### src/rtl/dh_pkg.sv
// Shared types and widths for the modular-exponentiation controller.
package dh_pkg;

  localparam int OP_W  = 8;
  localparam int DIV_W = 16;

  typedef enum logic [3:0] {
    IDLE, RED_BASE, SQ, SQ_WAIT, MUL, MUL_WAIT, GAP, NEXT, FIN
  } state_t;

  // Which reduction the GAP state is returning from.
  typedef enum logic [1:0] {
    OP_BASE, OP_SQ, OP_MUL
  } op_t;

  function automatic logic [DIV_W-1:0] mul8(input logic [OP_W-1:0] a,
                                            input logic [OP_W-1:0] b);
    return {{(DIV_W-OP_W){1'b0}}, a} * {{(DIV_W-OP_W){1'b0}}, b};
  endfunction

endpackage

### src/rtl/mod_exp_ctrl.sv
// MSB-first square-and-multiply g^e mod p, using an external divider for
// every reduction. NEXT issues the first squaring of a new bit index.
module mod_exp_ctrl
  import dh_pkg::*;
(
  input  logic             clk,
  input  logic             rst,
  input  logic             start,
  input  logic [OP_W-1:0]  base,
  input  logic [DIV_W-1:0] exponent,
  input  logic [OP_W-1:0]  modulus,
  output logic [OP_W-1:0]  result,
  output logic             done,
  output logic             busy,
  output logic             err,
  output logic [DIV_W-1:0] div_dividend,
  output logic [DIV_W-1:0] div_divider,
  output logic             div_start,
  input  logic             div_ready,
  input  logic [DIV_W-1:0] div_remainder
);

  state_t           state, state_n;
  op_t              last_op;
  logic [DIV_W-1:0] e_q;
  logic [OP_W-1:0]  p_q;
  logic [OP_W-1:0]  gp;
  logic [OP_W-1:0]  r;
  logic [3:0]       idx;
  logic             accept;
  logic             capture;
  logic             trivial;
  logic             unused_rem_hi;

  assign trivial       = (modulus <= 8'd1);
  assign div_divider   = {{(DIV_W-OP_W){1'b0}}, p_q};
  assign unused_rem_hi = ^div_remainder[DIV_W-1:OP_W];

  always_comb begin
    state_n = state;
    accept  = 1'b0;
    capture = 1'b0;
    unique case (state)
      IDLE: begin
        if (start) begin
          accept  = 1'b1;
          state_n = trivial ? FIN : RED_BASE;
        end
      end
      RED_BASE, SQ_WAIT, MUL_WAIT: begin
        if (div_ready) begin
          capture = 1'b1;
          state_n = GAP;
        end
      end
      SQ, NEXT: begin
        capture = div_ready;
        state_n = div_ready ? GAP : SQ_WAIT;
      end
      MUL: begin
        capture = div_ready;
        state_n = div_ready ? GAP : MUL_WAIT;
      end
      GAP: begin
        unique case (last_op)
          OP_BASE: state_n = SQ;
          OP_SQ:   state_n = e_q[idx] ? MUL : ((idx == 4'd0) ? FIN : NEXT);
          default: state_n = (idx == 4'd0) ? FIN : NEXT;
        endcase
      end
      FIN:     state_n = IDLE;
      default: state_n = IDLE;
    endcase
  end

  always_ff @(posedge clk) begin
    if (rst) begin
      state        <= IDLE;
      result       <= '0;
      done         <= 1'b0;
      busy         <= 1'b0;
      err          <= 1'b0;
      div_start    <= 1'b0;
      div_dividend <= '0;
      idx          <= 4'd0;
      r            <= '0;
      last_op      <= OP_BASE;
    end else begin
      state <= state_n;
      done  <= (state_n == FIN);

      if (accept) begin
        err     <= (modulus == 8'd0);
        r       <= 8'd1;
        idx     <= 4'd15;
        last_op <= OP_BASE;
        if (!trivial) begin
          div_start    <= 1'b1;
          div_dividend <= {{(DIV_W-OP_W){1'b0}}, base};
        end
      end

      if (capture) begin
        div_start <= 1'b0;
        if (state != RED_BASE) r <= div_remainder[OP_W-1:0];
      end

      // GAP -> issue: raise div_start together with the new operand
      if (state == GAP) begin
        unique case (state_n)
          SQ: begin
            div_start    <= 1'b1;
            div_dividend <= mul8(r, r);
            last_op      <= OP_SQ;
          end
          NEXT: begin
            div_start    <= 1'b1;
            div_dividend <= mul8(r, r);
            last_op      <= OP_SQ;
            idx          <= idx - 4'd1;
          end
          MUL: begin
            div_start    <= 1'b1;
            div_dividend <= mul8(r, gp);
            last_op      <= OP_MUL;
          end
          default: ;
        endcase
      end

      if (state_n == FIN) begin
        busy   <= 1'b0;
        result <= (state == IDLE) ? 8'd0 : r;
      end else if (accept) begin
        busy <= 1'b1;
      end
    end
  end

  // Operand registers carry no reset; they are always loaded on accept.
  always_ff @(posedge clk) begin
    if (accept) begin
      e_q <= exponent;
      p_q <= modulus;
    end
    if (capture && state == RED_BASE) gp <= div_remainder[OP_W-1:0];
  end

endmodule

### config.mk
export PLATFORM = ihp-sg13g2
export DESIGN_NAME = mod_exp_ctrl
export DESIGN_NICKNAME = d
export VERILOG_FILES = /design/src/rtl/dh_pkg.sv /design/src/rtl/mod_exp_ctrl.sv
export SDC_FILE = /design/constraint.sdc
export NUM_CORES = 1
export LEC_CHECK = 0
export BUFFER_PORTS_ARGS = -buffer_cell sg13g2_buf_2
export CAP_MARGIN = 40
export CELL_PAD_IN_SITES_DETAIL_PLACEMENT = 1
export CELL_PAD_IN_SITES_GLOBAL_PLACEMENT = 1
export CORE_MARGIN = 20
export CORE_UTILIZATION = 51
export CTS_CLUSTER_SIZE = 6
export DETAILED_ROUTE_END_ITERATION = 8
export HOLD_SLACK_MARGIN = 0.15
export PLACE_DENSITY = 0.94
export SLEW_MARGIN = 10
export SYNTH_ARGS = -nofsm -noshare
export SYNTH_HDL_FRONTEND = slang
export SYNTH_SLANG_ARGS = --single-unit
export TNS_END_PERCENT = 10
### constraint.sdc
create_clock -name clk -period 6.9 [get_ports clk]
set_input_delay 1.035 -clock clk [delete_from_list [all_inputs] [get_ports clk]]
set_output_delay 1.035 -clock clk [all_outputs]
set_load 0.01 [all_outputs]
==> flow_metrics.env, run 1 <==
export IMPL_outcome="finished, violations left"
export IMPL_violations="fanout limit"
export IMPL_drt_initial_drc_count=834
export IMPL_crit_end="div_dividend[11]"
export IMPL_drv_fanout=1
export IMPL_wl_per_cell_um=32.12
export IMPL_p_sw_share_pct=29.36
export IMPL_pin_count=96
export IMPL_r2r_start="r[5]"
export IMPL_rows=43
export IMPL_grt_first_pass_wirelength_mm=59.95
export IMPL_vias_per_cell=6.871
export IMPL_yosysWarnings=1
export IMPL_synth_comb_area_leader="simple AND/OR/NAND/NOR gates"
export IMPL_start_kind="flop"
export IMPL_total_leakage_power_nw=629.6
export IMPL_min_from="p_q[0]"
export IMPL_initial_core_util_pct=52.20
export IMPL_grt_antenna_before_repair=0
export IMPL_grt_usage_pct=12.40
export IMPL_crit_required_ns=7.07
export IMPL_critPathSlowestCell="a221oi_1"
export IMPL_port_buffers=79
export IMPL_cts_buffer_depth=2
export IMPL_synthMuxAreaShare_pct=7.426
export IMPL_hp_class="reg -> reg"
export IMPL_r2r_setup_slack_ns=3.51
export IMPL_p_per_area_nw_per_um2=115.4
export IMPL_clockPowerShare_pct=28.3
export IMPL_grt_setup_unrepaired="no"
export IMPL_cts_tree="built"
export IMPL_synth_compound_area_share_pct=18.69
export IMPL_die_h_um=206.0
export IMPL_synthSimpleGateAreaFrac_pct=26.15
export IMPL_core_sq_um=26920
export IMPL_drc=0
export IMPL_fin_setup_tns_ns=0
export IMPL_synth_top_area_share_pct=26.85
export IMPL_die_area_sq_um=42430
export IMPL_first_pass_iters=5
export IMPL_num_tap_cells=0
export IMPL_fmax_mhz=295.1
export IMPL_synth_seq_cells=77
export IMPL_tightest_slew_ns=0.4401
export IMPL_comb_power_share_pct=28.1
export IMPL_synth_seq_area_share_pct=26.85
export IMPL_crit_arrival_ns=3.56
export IMPL_slowest_delay_ns=0.39
export IMPL_slew_viol_final=0
export IMPL_die_w_um=206.0
export IMPL_r2r_cells=18
export IMPL_dp_slack_ns=3.817
export IMPL_setup_viol=0
export IMPL_slew_limit_headroom_pct=82.45
export IMPL_cts_buffers=17
export IMPL_vias=8500
export IMPL_worstSetupEndpointType="flop"
export IMPL_grt_max_degree=17
export IMPL_place_gp_congestion=0.5182
export IMPL_synth_xor_area_share_pct=11.88
export IMPL_synth_area_leaders="dfrbpq_1, xnor2_1, nand2_1"
export IMPL_max_cap_violations=0
export IMPL_synthCells=1075
export IMPL_cts_root_buf="buf_8"
export IMPL_fin_util_pct=58.37
export IMPL_min_period_ns=3.389
export IMPL_ir_worst_vdd_uv=2225
export IMPL_power_switching_w=0.0005323
export IMPL_area_delta_synth_final_pct=11.82
export IMPL_clock_skew_ns=0.01242
export IMPL_postRouteAntennaNets=0
export IMPL_h_tree_depth=4
export IMPL_crit_chain="buf_1 -> buf_1 -> buf_1 -> buf_1 -> buf_1 -> buf_1 -> buf_1 -> nor2_1 -> nand2_1 -> o21ai_1 -> a221oi_1 -> buf_1 -> mux2_1 -> inv_1 -> a21o_1 -> a221oi_1 -> or2_1 -> o21ai_1"
export IMPL_ys_types=35
export IMPL_grt_overflow=0
export IMPL_numClockSinks=77
export IMPL_post_cts_resized=0
export IMPL_finalCritPeriodShare_pct=49.12
export IMPL_crit_fanout=8
export IMPL_wl_mm=39.73
export IMPL_drive_gt1_share_pct=8.003
export IMPL_postCtsSetupBuffers=0
export IMPL_cpMostUsedCell="buf_1"
export IMPL_antenna_cells=0
export IMPL_final_critical_path_setup_slack_ns=3.511
export IMPL_seqPwrFrac_pct=43.6
export IMPL_postSynthAreaPerCell_sq_um=13.07
export IMPL_p_int_w=0.001280
export IMPL_insertion_delay_ns=0.30
export IMPL_rr_endpoint="div_dividend[11]"
export IMPL_hold_viol_final=0
export IMPL_grt_pass1_vias=8101
export IMPL_critPathLaunch="r[5]"
export IMPL_synth_top_area_cell="dfrbpq_1"
export IMPL_fin_nets=1288
export IMPL_cts_hold_buf=0
export IMPL_synth_area_sq_um=14050
export IMPL_dpl_hpwl_mm=28.65
export IMPL_clk_pin_slew_worst_paths_ns=0.03
export IMPL_worstSetupPathType="reg -> reg"
-- cell type report --
type                    count  area [sq um]
multi-input cells         853          9014
inverters                  37         201.4
clock inverters             3         16.33
clock buffers              17         749.3
repair buffers            165          1341
tie cells                  85         616.9
fillers                  1979         11210
flip-flops and latches     77          3772
-- flip-flops by register name, summed over array words and instances, names as in the netlist --
signal,cells
busy,1
last_op,2
err,1
done,1
e_q,16
div_start,1
state,3
p_q,8
r,8
result,8
div_dividend,16
gp,8
idx,4
-- synthesized netlist by cell type (all sizes together) --
| cell | count |
|---|---|
| nand2b | 29 |
| and4 | 8 |
| or3 | 10 |
| nor4 | 6 |
| a21o | 25 |
| buf | 106 |
| nor2 | 90 |
| nor2b | 26 |
| and3 | 8 |
| nand3 | 31 |
| xor2 | 38 |
| inv | 37 |
| or2 | 19 |
| a21oi | 63 |
| mux2 | 47 |
| mux4 | 5 |
| xnor2 | 77 |
| o21ai | 94 |
| a22oi | 52 |
| nor3 | 21 |
| tiehi | 1 |
| nand3b | 5 |
| nand2 | 135 |
| a221oi | 22 |
| dfrbpq | 77 |
| or4 | 1 |
| nand4 | 11 |
| tielo | 1 |
| and2 | 30 |
-- through the flow --
stage                     total power, W  instance area [sq um]  hold WS (ns)  instances
after floorplan                 0.001181                  14650        0.2823       1158
after global placement          0.001253                  14950        0.2727       1217
after detailed placement        0.001280                  14950        0.2848       1217
after CTS                       0.001809                  15710        0.2927       1237
after global routing            0.001889                  15710        0.3117       1237
final                           0.001813                  15710        0.2928       1237
-- power groups by stage --
stage | Clock, W | Combinational, W | Sequential (W)
6_report | 0.000513 | 0.000509 | 0.000791
5_1_grt | 0.000535 | 0.000555 | 0.000799
4_1_cts | 0.000518 | 0.000501 | 0.000791
3_5_place_dp | 0 | 0.000486 | 0.000794
3_3_place_gp | 0 | 0.000465 | 0.000788
2_1_floorplan | 0 | 0.000418 | 0.000763
-- placed cells by master, fill, tap and decap left out, drive strengths merged, types with 26 or more instances in the layout --
cell / synthesis / final
mux2: 47 / 47
nand2b: 29 / 29
xnor2: 77 / 77
nor2: 90 / 90
o21ai: 94 / 94
xor2: 38 / 38
and2: 30 / 30
dfrbpq: 77 / 77
inv: 37 / 40
nand2: 135 / 135
nor2b: 26 / 26
buf: 106 / 182
a22oi: 52 / 52
nand3: 31 / 31
a21oi: 63 / 63
tiehi: 1 / 77
-- worst min path at each step --
stage / endpoint / slack [ns] / cells after the start
2_1_floorplan: last_op[0] / 0.28 / 2
3_3_place_gp: p_q[0] / 0.27 / 2
3_5_place_dp: p_q[0] / 0.28 / 2
4_1_cts: p_q[0] / 0.29 / 2
5_1_grt: p_q[0] / 0.31 / 2
6_report: p_q[0] / 0.29 / 2
-- critical path: cells and delay by family (launching register included) --
family / cells / cell delay [ns]
flops: 1 / 0.21
buf+inv: 9 / 1.68
mux: 1 / 0.15
compound gates: 5 / 0.91
simple gates: 3 / 0.32
-- metal layers --
metal	up-vias	part of all wire [%]	GRT usage, %	wire [um]
Metal1	3960	-	-	-
Metal2	4001	53	34.96	21260
Metal3	535	37	15.88	14780
Metal4	4	9.3	1.198	3683
Metal5	-	0.033	0	13
-- kinds of logic (layout without fill, tap and decap cells) --
family / after synthesis / in the layout
buffers and inverters: 143 / 222
multiplexers: 52 / 52
other: 2 / 85
XOR/XNOR: 115 / 115
AO/OA/AOI/OAI: 256 / 256
AND/OR/NAND/NOR: 430 / 430
flip-flops: 77 / 77
Note: power is estimated with default switching activity, not from simulation.
==> run 2: changes to the inputs <==
--- a/config.mk
+++ b/config.mk
@@ -5,16 +5,17 @@
 export SDC_FILE = /design/constraint.sdc
 export NUM_CORES = 1
 export LEC_CHECK = 0
+export ABC_AREA = 1
 export BUFFER_PORTS_ARGS = -buffer_cell sg13g2_buf_2
 export CAP_MARGIN = 40
 export CELL_PAD_IN_SITES_DETAIL_PLACEMENT = 1
 export CELL_PAD_IN_SITES_GLOBAL_PLACEMENT = 1
 export CORE_MARGIN = 20
-export CORE_UTILIZATION = 51
+export CORE_UTILIZATION = 46
 export CTS_CLUSTER_SIZE = 6
 export DETAILED_ROUTE_END_ITERATION = 8
 export HOLD_SLACK_MARGIN = 0.15
-export PLACE_DENSITY = 0.94
+export PLACE_DENSITY = 0.88
 export SLEW_MARGIN = 10
 export SYNTH_ARGS = -nofsm -noshare
 export SYNTH_HDL_FRONTEND = slang
==> constraint.sdc (replaced) <==
create_clock -name clk -period 3.2 [get_ports clk]
set_input_delay 0.48 -clock clk [delete_from_list [all_inputs] [get_ports clk]]
set_output_delay 0.48 -clock clk [all_outputs]
set_load 0.01 [all_outputs]
==> run 2 against run 1 <==
Net effect:
- clock skew shrank 0.0044 ns
- highest routed layer unchanged
- the flow still finishes with violations (fanout limit)
- largest cell class unchanged
- wire length down 21%
- worst setup slack got worse by 3.2 ns
- non-clock buffer count shrank 39
==> flow_metrics.env, run 2 <==
export IMPL_fill_cells=2217
export IMPL_cts_buffer_depth=2
export IMPL_die_h_um=209.7
export IMPL_hold_depth=2
export IMPL_fmax_mhz=344.9
export IMPL_slew_viol_final=0
export IMPL_area_delta_synth_final_pct=12.89
export IMPL_rows=44
export IMPL_drt_initial_drc_count=361
export IMPL_hold_end="div_dividend[0]"
export IMPL_grt_antenna_before_repair=0
export IMPL_vias_per_cell=5.648
export IMPL_antenna_cells=0
export IMPL_total_leakage_power_nw=739.6
export IMPL_yosysWarnings=1
export IMPL_h_tree_depth=4
export IMPL_dpl_instance_area_sq_um=14180
export IMPL_use_metal2_pct=25.47
export IMPL_synth_area_leaders="dfrbpq_1, nand2_1, xnor2_1"
export IMPL_initial_core_util_pct=46.99
export IMPL_final_cells=1277
export IMPL_vias=7213
export IMPL_pin_count=96
export IMPL_place_gp_congestion=0.5656
export IMPL_cpMostUsedCell="xnor2_1"
export IMPL_min_from="div_dividend[0]"
export IMPL_r2r_cells=23
export IMPL_cts_root_buf="buf_8"
export IMPL_crit_arrival_ns=3.07
export IMPL_grt_max_degree=17
export IMPL_r2r_setup_slack_ns=0.30
export IMPL_clock_skew_ns=0.008064
export IMPL_grt_usage_pct=9.590
export IMPL_tightest_slew_ns=0.4874
export IMPL_synth_seq_area_share_pct=28.48
export IMPL_grt_pass1_vias=7512
export IMPL_synth_seq_cells=77
export IMPL_synthCells=1101
export IMPL_fin_util_pct=53.05
export IMPL_synth_flop_cell="dfrbpq_1"
export IMPL_cts_buffers=17
export IMPL_die_area_sq_um=43960
export IMPL_fin_nets=1328
export IMPL_dpl_hpwl_mm=24.88
export IMPL_reg_top3="div_dividend x16, e_q x16"
export IMPL_synth_area_sq_um=13240
export IMPL_rr_endpoint="div_dividend[13]"
export IMPL_r2r_start="r[0]"
export IMPL_violations="fanout limit"
export IMPL_postSynthAreaPerCell_sq_um=12.03
export IMPL_p_per_area_nw_per_um2=258.1
export IMPL_synth_comb_area_leader="simple AND/OR/NAND/NOR gates"
export IMPL_first_pass_iters=4
export IMPL_port_buffers=79
export IMPL_critPathSlowestCell="dfrbpq_1"
export IMPL_multiInputGateArea_sq_um=7943
export IMPL_fin_setup_tns_ns=0
export IMPL_cts_hold_buf=0
export IMPL_synth_top_area_cell="dfrbpq_1"
export IMPL_wl_per_cell_um=24.64
export IMPL_cts_tree="built"
export IMPL_worstSetupPathType="reg -> reg"
export IMPL_drc=0
export IMPL_ir_worst_vdd_uv=6376
export IMPL_core_sq_um=28180
export IMPL_start_kind="flop"
export IMPL_grt_overflow=0
export IMPL_seq_area_sq_um=3772
export IMPL_grt_use_metal3_pct=14.10
export IMPL_drive_gt1_share_pct=12.14
export IMPL_ys_types=33
export IMPL_crit_required_ns=3.38
export IMPL_final_common_cell="nand2_1"
export IMPL_wl_mm=31.47
export IMPL_synth_compound_area_share_pct=12.64
export IMPL_synth_xor_area_share_pct=11.84
export IMPL_hp_class="reg -> reg"
export IMPL_worstSetupEndpointType="flop"
export IMPL_max_cap_violations=0
export IMPL_insertion_delay_ns=0.30
export IMPL_layout_common_cells="nand2_1, inv_1, a21oi_1"
export IMPL_setup_viol=0
export IMPL_grt_util_metal4_pct=0.09042
export IMPL_clk_pin_slew_worst_paths_ns=0.03
export IMPL_gr_max_usage_layer="Metal2"
export IMPL_synth_top_area_share_pct=28.48
export IMPL_outcome="finished, violations left"
export IMPL_slew_limit_headroom_pct=80.56
export IMPL_drv_fanout=1
export IMPL_finalCritPeriodShare_pct=90.59
export IMPL_synthMuxAreaShare_pct=3.014
export IMPL_grt_first_pass_wirelength_mm=49.41
export IMPL_slowest_delay_ns=0.29
export IMPL_dp_cells=1257
export IMPL_crit_fanout=6
export IMPL_min_period_ns=2.899
export IMPL_postRouteAntennaNets=0
export IMPL_die_w_um=209.7
export IMPL_num_tap_cells=0
export IMPL_synthSimpleGateAreaFrac_pct=32.49
export IMPL_fin_area_sq_um=14950
export IMPL_numClockSinks=77
export IMPL_hold_viol_final=0
export IMPL_crit_chain="buf_1 -> buf_1 -> nand2_1 -> xnor2_1 -> xnor2_1 -> xnor2_1 -> a21oi_1 -> xnor2_1 -> xnor2_1 -> xnor2_1 -> inv_1 -> nor2b_1 -> nand2_1 -> nand2b_1 -> nand3_1 -> nand2_2 -> nand2_2 -> nand2_2 -> nand2_2 -> a21oi_1 -> nor2_2 -> nor2b_2 -> a21oi_2"
export IMPL_synth_common_cells="nand2_1, inv_1, a21oi_1"
export IMPL_grt_setup_unrepaired="no"
export IMPL_yosysMostFrequentCell="nand2_1"
## run 2: worst max-delay path: cells and delay by family (launching register included)
family / cells / cell delay (ns)
simple gates: 11 / 0.90
flops: 1 / 0.29
buf+inv: 3 / 0.47
compound gates: 3 / 0.30
xor+xnor: 6 / 0.82
## run 2: final cells by class
| class | instances | area share [%] |
|---|---|---|
| inverter | 144 | 5.267 |
| clock buffer | 17 | 5.012 |
| clock inverter | 3 | 0.1092 |
| sequential | 77 | 25.23 |
| tie | 85 | 4.126 |
| multi-input combinational | 825 | 53.13 |
| timing repair buffer | 126 | 7.124 |
## run 2: worst max-delay path by stage
stage	start	endpoint	slack, ns	depth (start not counted)
2_1_floorplan	r[1]	div_dividend[13]	0.95	21
5_1_grt	r[0]	div_dividend[13]	0.004	23
6_report	r[0]	div_dividend[13]	0.30	23
3_5_place_dp	r[1]	div_dividend[15]	0.36	26
4_1_cts	r[0]	div_dividend[13]	0.33	24
3_3_place_gp	r[0]	div_dividend[13]	0.51	24
## run 2: report_power, final
part	total, W	internal, W	switching (W)
Combinational	0.00106	0.000414	0.000643
Clock	0.00108	0.000750	0.000327
Sequential	0.00172	0.00159	0.000137
Total	0.00386	0.00275	0.00111
## run 2: cells by family after synthesis
group / Yosys count
flops: 77
compound gates: 174
mux: 22
xor+xnor: 108
buf+inv: 197
other cells: 2
simple gates: 521
## run 2: metrics by stage
| step | hold slack (ns) | setup WS [ns] | power [W] |
|---|---|---|---|
| final | 0.3014 | 0.3010 | 0.003859 |
| after global routing | 0.3152 | 0.004335 | 0.004056 |
| after CTS | 0.3050 | 0.3346 | 0.003870 |
| after detailed placement | 0.2903 | 0.3615 | 0.002762 |
| after global placement | 0.2871 | 0.5069 | 0.002703 |
| after floorplan | 0.2790 | 0.9534 | 0.002538 |
## run 2: timing repair
item,in CTS,in global routing
endpoints found under the setup margin,0,1
setup buffers,0,0
resized for setup,0,1
## run 2: metal layers
metal	vias up	wire [um]
Metal1	3804	-
Metal2	3298	17920
Metal3	109	12750
Metal4	2	787
Metal5	-	11
==> run 3: changes to the inputs <==
--- a/config.mk
+++ b/config.mk
@@ -10,6 +10,7 @@
 export CAP_MARGIN = 40
 export CELL_PAD_IN_SITES_DETAIL_PLACEMENT = 1
 export CELL_PAD_IN_SITES_GLOBAL_PLACEMENT = 1
+export CORE_ASPECT_RATIO = 1.1
 export CORE_MARGIN = 20
 export CORE_UTILIZATION = 46
 export CTS_CLUSTER_SIZE = 6
==> run 3 against run 2 <==
Net effect:
- the run still ends with fanout limit unresolved
- via count shrank 0.37%
- register-to-register slack improved by 0.03 ns
- clock skew grew 0.012 ns
- sequential cell count is the same
- global-route usage about the same
- worst setup slack improved by 0.035 ns
- non-clock buffer count is the same
- cell area about the same
- clock-buffer cell count unchanged
- wire length increased by 0.88%
- clock power barely moved
- critical endpoint is now div_dividend[15]
- largest power group unchanged
==> flow_metrics.env, run 3 (synthesis gave the netlist of run 2 again) <==
export IMPL_total_leakage_power_nw=739.1
export IMPL_r2r_cells=20
export IMPL_initial_core_util_pct=47.22
export IMPL_wl_metal3_mm=12.32
export IMPL_setup_viol=0
export IMPL_dp_slack_ns=0.4084
export IMPL_wl_per_cell_um=24.86
export IMPL_clk_pin_slew_worst_paths_ns=0.03
export IMPL_r2r_start="idx[0]"
export IMPL_tightest_slew_ns=0.2997
export IMPL_violations="fanout limit"
export IMPL_grt_antenna_before_repair=0
export IMPL_cp_num_cells=20
export IMPL_critical_path_top_delay_family="simple AND/OR/NAND/NOR gates"
export IMPL_fin_setup_tns_ns=0
export IMPL_grt_overflow=0
export IMPL_place_gp_congestion=0.5586
export IMPL_drv_fanout=1
export IMPL_rr_endpoint="div_dividend[15]"
export IMPL_grt_usage_pct=9.553
export IMPL_grt_pass1_vias=7342
export IMPL_seq_area_sq_um=3772
export IMPL_grt_first_pass_wirelength_mm=49.15
export IMPL_cts_tree="built"
export IMPL_path_buf_inv=6
export IMPL_crit_chain="buf_1 -> nor2_1 -> inv_1 -> nor2_1 -> nor3_1 -> mux2_1 -> o21ai_1 -> nand2_1 -> nor2_1 -> inv_2 -> nand2_1 -> a221oi_1 -> nand3_1 -> inv_1 -> nor2_2 -> inv_1 -> nor2_2 -> buf_1 -> a22oi_1 -> a21oi_2"
export IMPL_fin_util_pct=53.31
export IMPL_post_cts_resized=0
export IMPL_crit_arrival_ns=3.03
export IMPL_final_critical_path_setup_slack_ns=0.3356
export IMPL_cts_hold_buf=0
export IMPL_cts_buffer_depth=2
export IMPL_drc=0
export IMPL_rows=46
export IMPL_vias_per_cell=5.627
export IMPL_layout_common_cells="nand2_1, inv_1, a21oi_1"
export IMPL_worstSetupEndpointType="flop"
export IMPL_drive_gt1_share_pct=12.06
export IMPL_fmax_mhz=349.1
export IMPL_fin_nets=1328
export IMPL_start_kind="flop"
export IMPL_area_delta_synth_final_pct=12.88
export IMPL_antenna_cells=0
export IMPL_p_per_area_nw_per_um2=258.8
export IMPL_hold_ws_ns=0.3051
export IMPL_min_from="p_q[1]"
export IMPL_die_h_um=218.0
export IMPL_reg_top3="div_dividend x16, e_q x16"
export IMPL_hold_end="p_q[1]"
export IMPL_die_area_sq_um=43980
export IMPL_numClockSinks=77
export IMPL_grt_setup_unrepaired="no"
export IMPL_pin_count=96
export IMPL_slew_limit_headroom_pct=88.05
export IMPL_num_tap_cells=0
export IMPL_hold_depth=2
export IMPL_fill_cells=2174
export IMPL_worstSetupPathType="reg -> reg"
export IMPL_postRouteAntennaNets=0
export IMPL_multiInputGateArea_sq_um=7943
export IMPL_clock_skew_ns=0.02000
export IMPL_cts_buffers=17
export IMPL_core_sq_um=28040
export IMPL_die_w_um=201.8
export IMPL_wl_metal4_um=911
export IMPL_fin_area_sq_um=14950
export IMPL_drt_initial_drc_count=309
export IMPL_first_pass_iters=4
export IMPL_min_period_ns=2.864
export IMPL_crit_fanout=8
export IMPL_hp_class="reg -> reg"
export IMPL_wl_mm=31.74
export IMPL_h_tree_depth=4
export IMPL_grt_max_degree=17
export IMPL_dpl_hpwl_mm=24.75
export IMPL_crit_required_ns=3.37
export IMPL_vias=7186
export IMPL_r2r_setup_slack_ns=0.34
export IMPL_routedLengthmetal2_mm=18.52
export IMPL_outcome="finished, violations left"
export IMPL_slew_viol_final=0
export IMPL_port_buffers=79
export IMPL_critPathSlowestCell="nand2_1"
export IMPL_final_common_cell="nand2_1"
export IMPL_ir_worst_vdd_uv=7263
export IMPL_hold_viol_final=0
export IMPL_max_cap_violations=0
export IMPL_dpl_instance_area_sq_um=14180
export IMPL_slowest_delay_ns=0.22
export IMPL_insertion_delay_ns=0.31
export IMPL_cts_root_buf="buf_8"
export IMPL_finalCritPeriodShare_pct=89.51
[run 3: cell types whose count changed in the layout (fill, tap and decap cells not counted)]
cell	change
buf_1	+1
buf_2	-1
[run 3: where the power goes]
part	switching [W]	total [W]	internal, W
Sequential	0.000131	0.00172	0.00159
Combinational	0.000639	0.00105	0.000415
Clock	0.000346	0.00110	0.000751
[run 3: worst max-delay path by stage]
stage	startpoint	to	slack, ns
3_3_place_gp	r[0]	div_dividend[13]	0.51
2_1_floorplan	r[1]	div_dividend[13]	0.95
6_report	idx[0]	div_dividend[15]	0.34
4_1_cts	idx[0]	div_dividend[13]	0.20
5_1_grt	r[0]	div_dividend[13]	0.05
3_5_place_dp	r[0]	div_dividend[12]	0.41
[run 3: layout make-up]
type                            count  share of cell area [%]
Multi-Input combinational cell    825                   53.14
Sequential cell                    77                   25.23
Timing Repair Buffer              126                   7.113
Inverter                          144                   5.268
Clock buffer                       17                   5.013
Tie cell                           85                   4.127
Clock inverter                      3                  0.1092
[run 3: repair_timing]
item / 4_1_cts / 5_1_grt
setup endpoints to repair: 0 / 8
endpoints found under the hold margin: 0 / 0
setup buffers: 0 / 1
[run 3: per-stage QoR]
step	cells	total power, W
5_1_grt	1277	0.004066
6_report	1277	0.003869
4_1_cts	1276	0.003886
3_5_place_dp	1256	0.002755
2_1_floorplan	1184	0.002538
3_3_place_gp	1256	0.002705
[run 3: worst reg2reg max path: stages, from the launching register on]
cell	delay, ns
dfrbpq_1	0.21
buf_1	0.20
nor2_1	0.12
inv_1	0.14
nor2_1	0.08
nor3_1	0.13
mux2_1	0.15
o21ai_1	0.11
nand2_1	0.10
nor2_1	0.08
inv_2	0.08
nand2_1	0.22
a221oi_1	0.18
nand3_1	0.13
inv_1	0.19
nor2_2	0.09
inv_1	0.08
nor2_2	0.05
buf_1	0.16
a22oi_1	0.15
a21oi_2	0.09
[run 3: per-layer routing]
metal / vias up / part of all wire, % / GRT usage [%]
Metal1: 3806 / - / -
Metal2: 3257 / 58 / 26.26
Metal3: 123 / 39 / 13.47
Metal4: 0 / 2.9 / 0
Metal5: - / 0 / 0
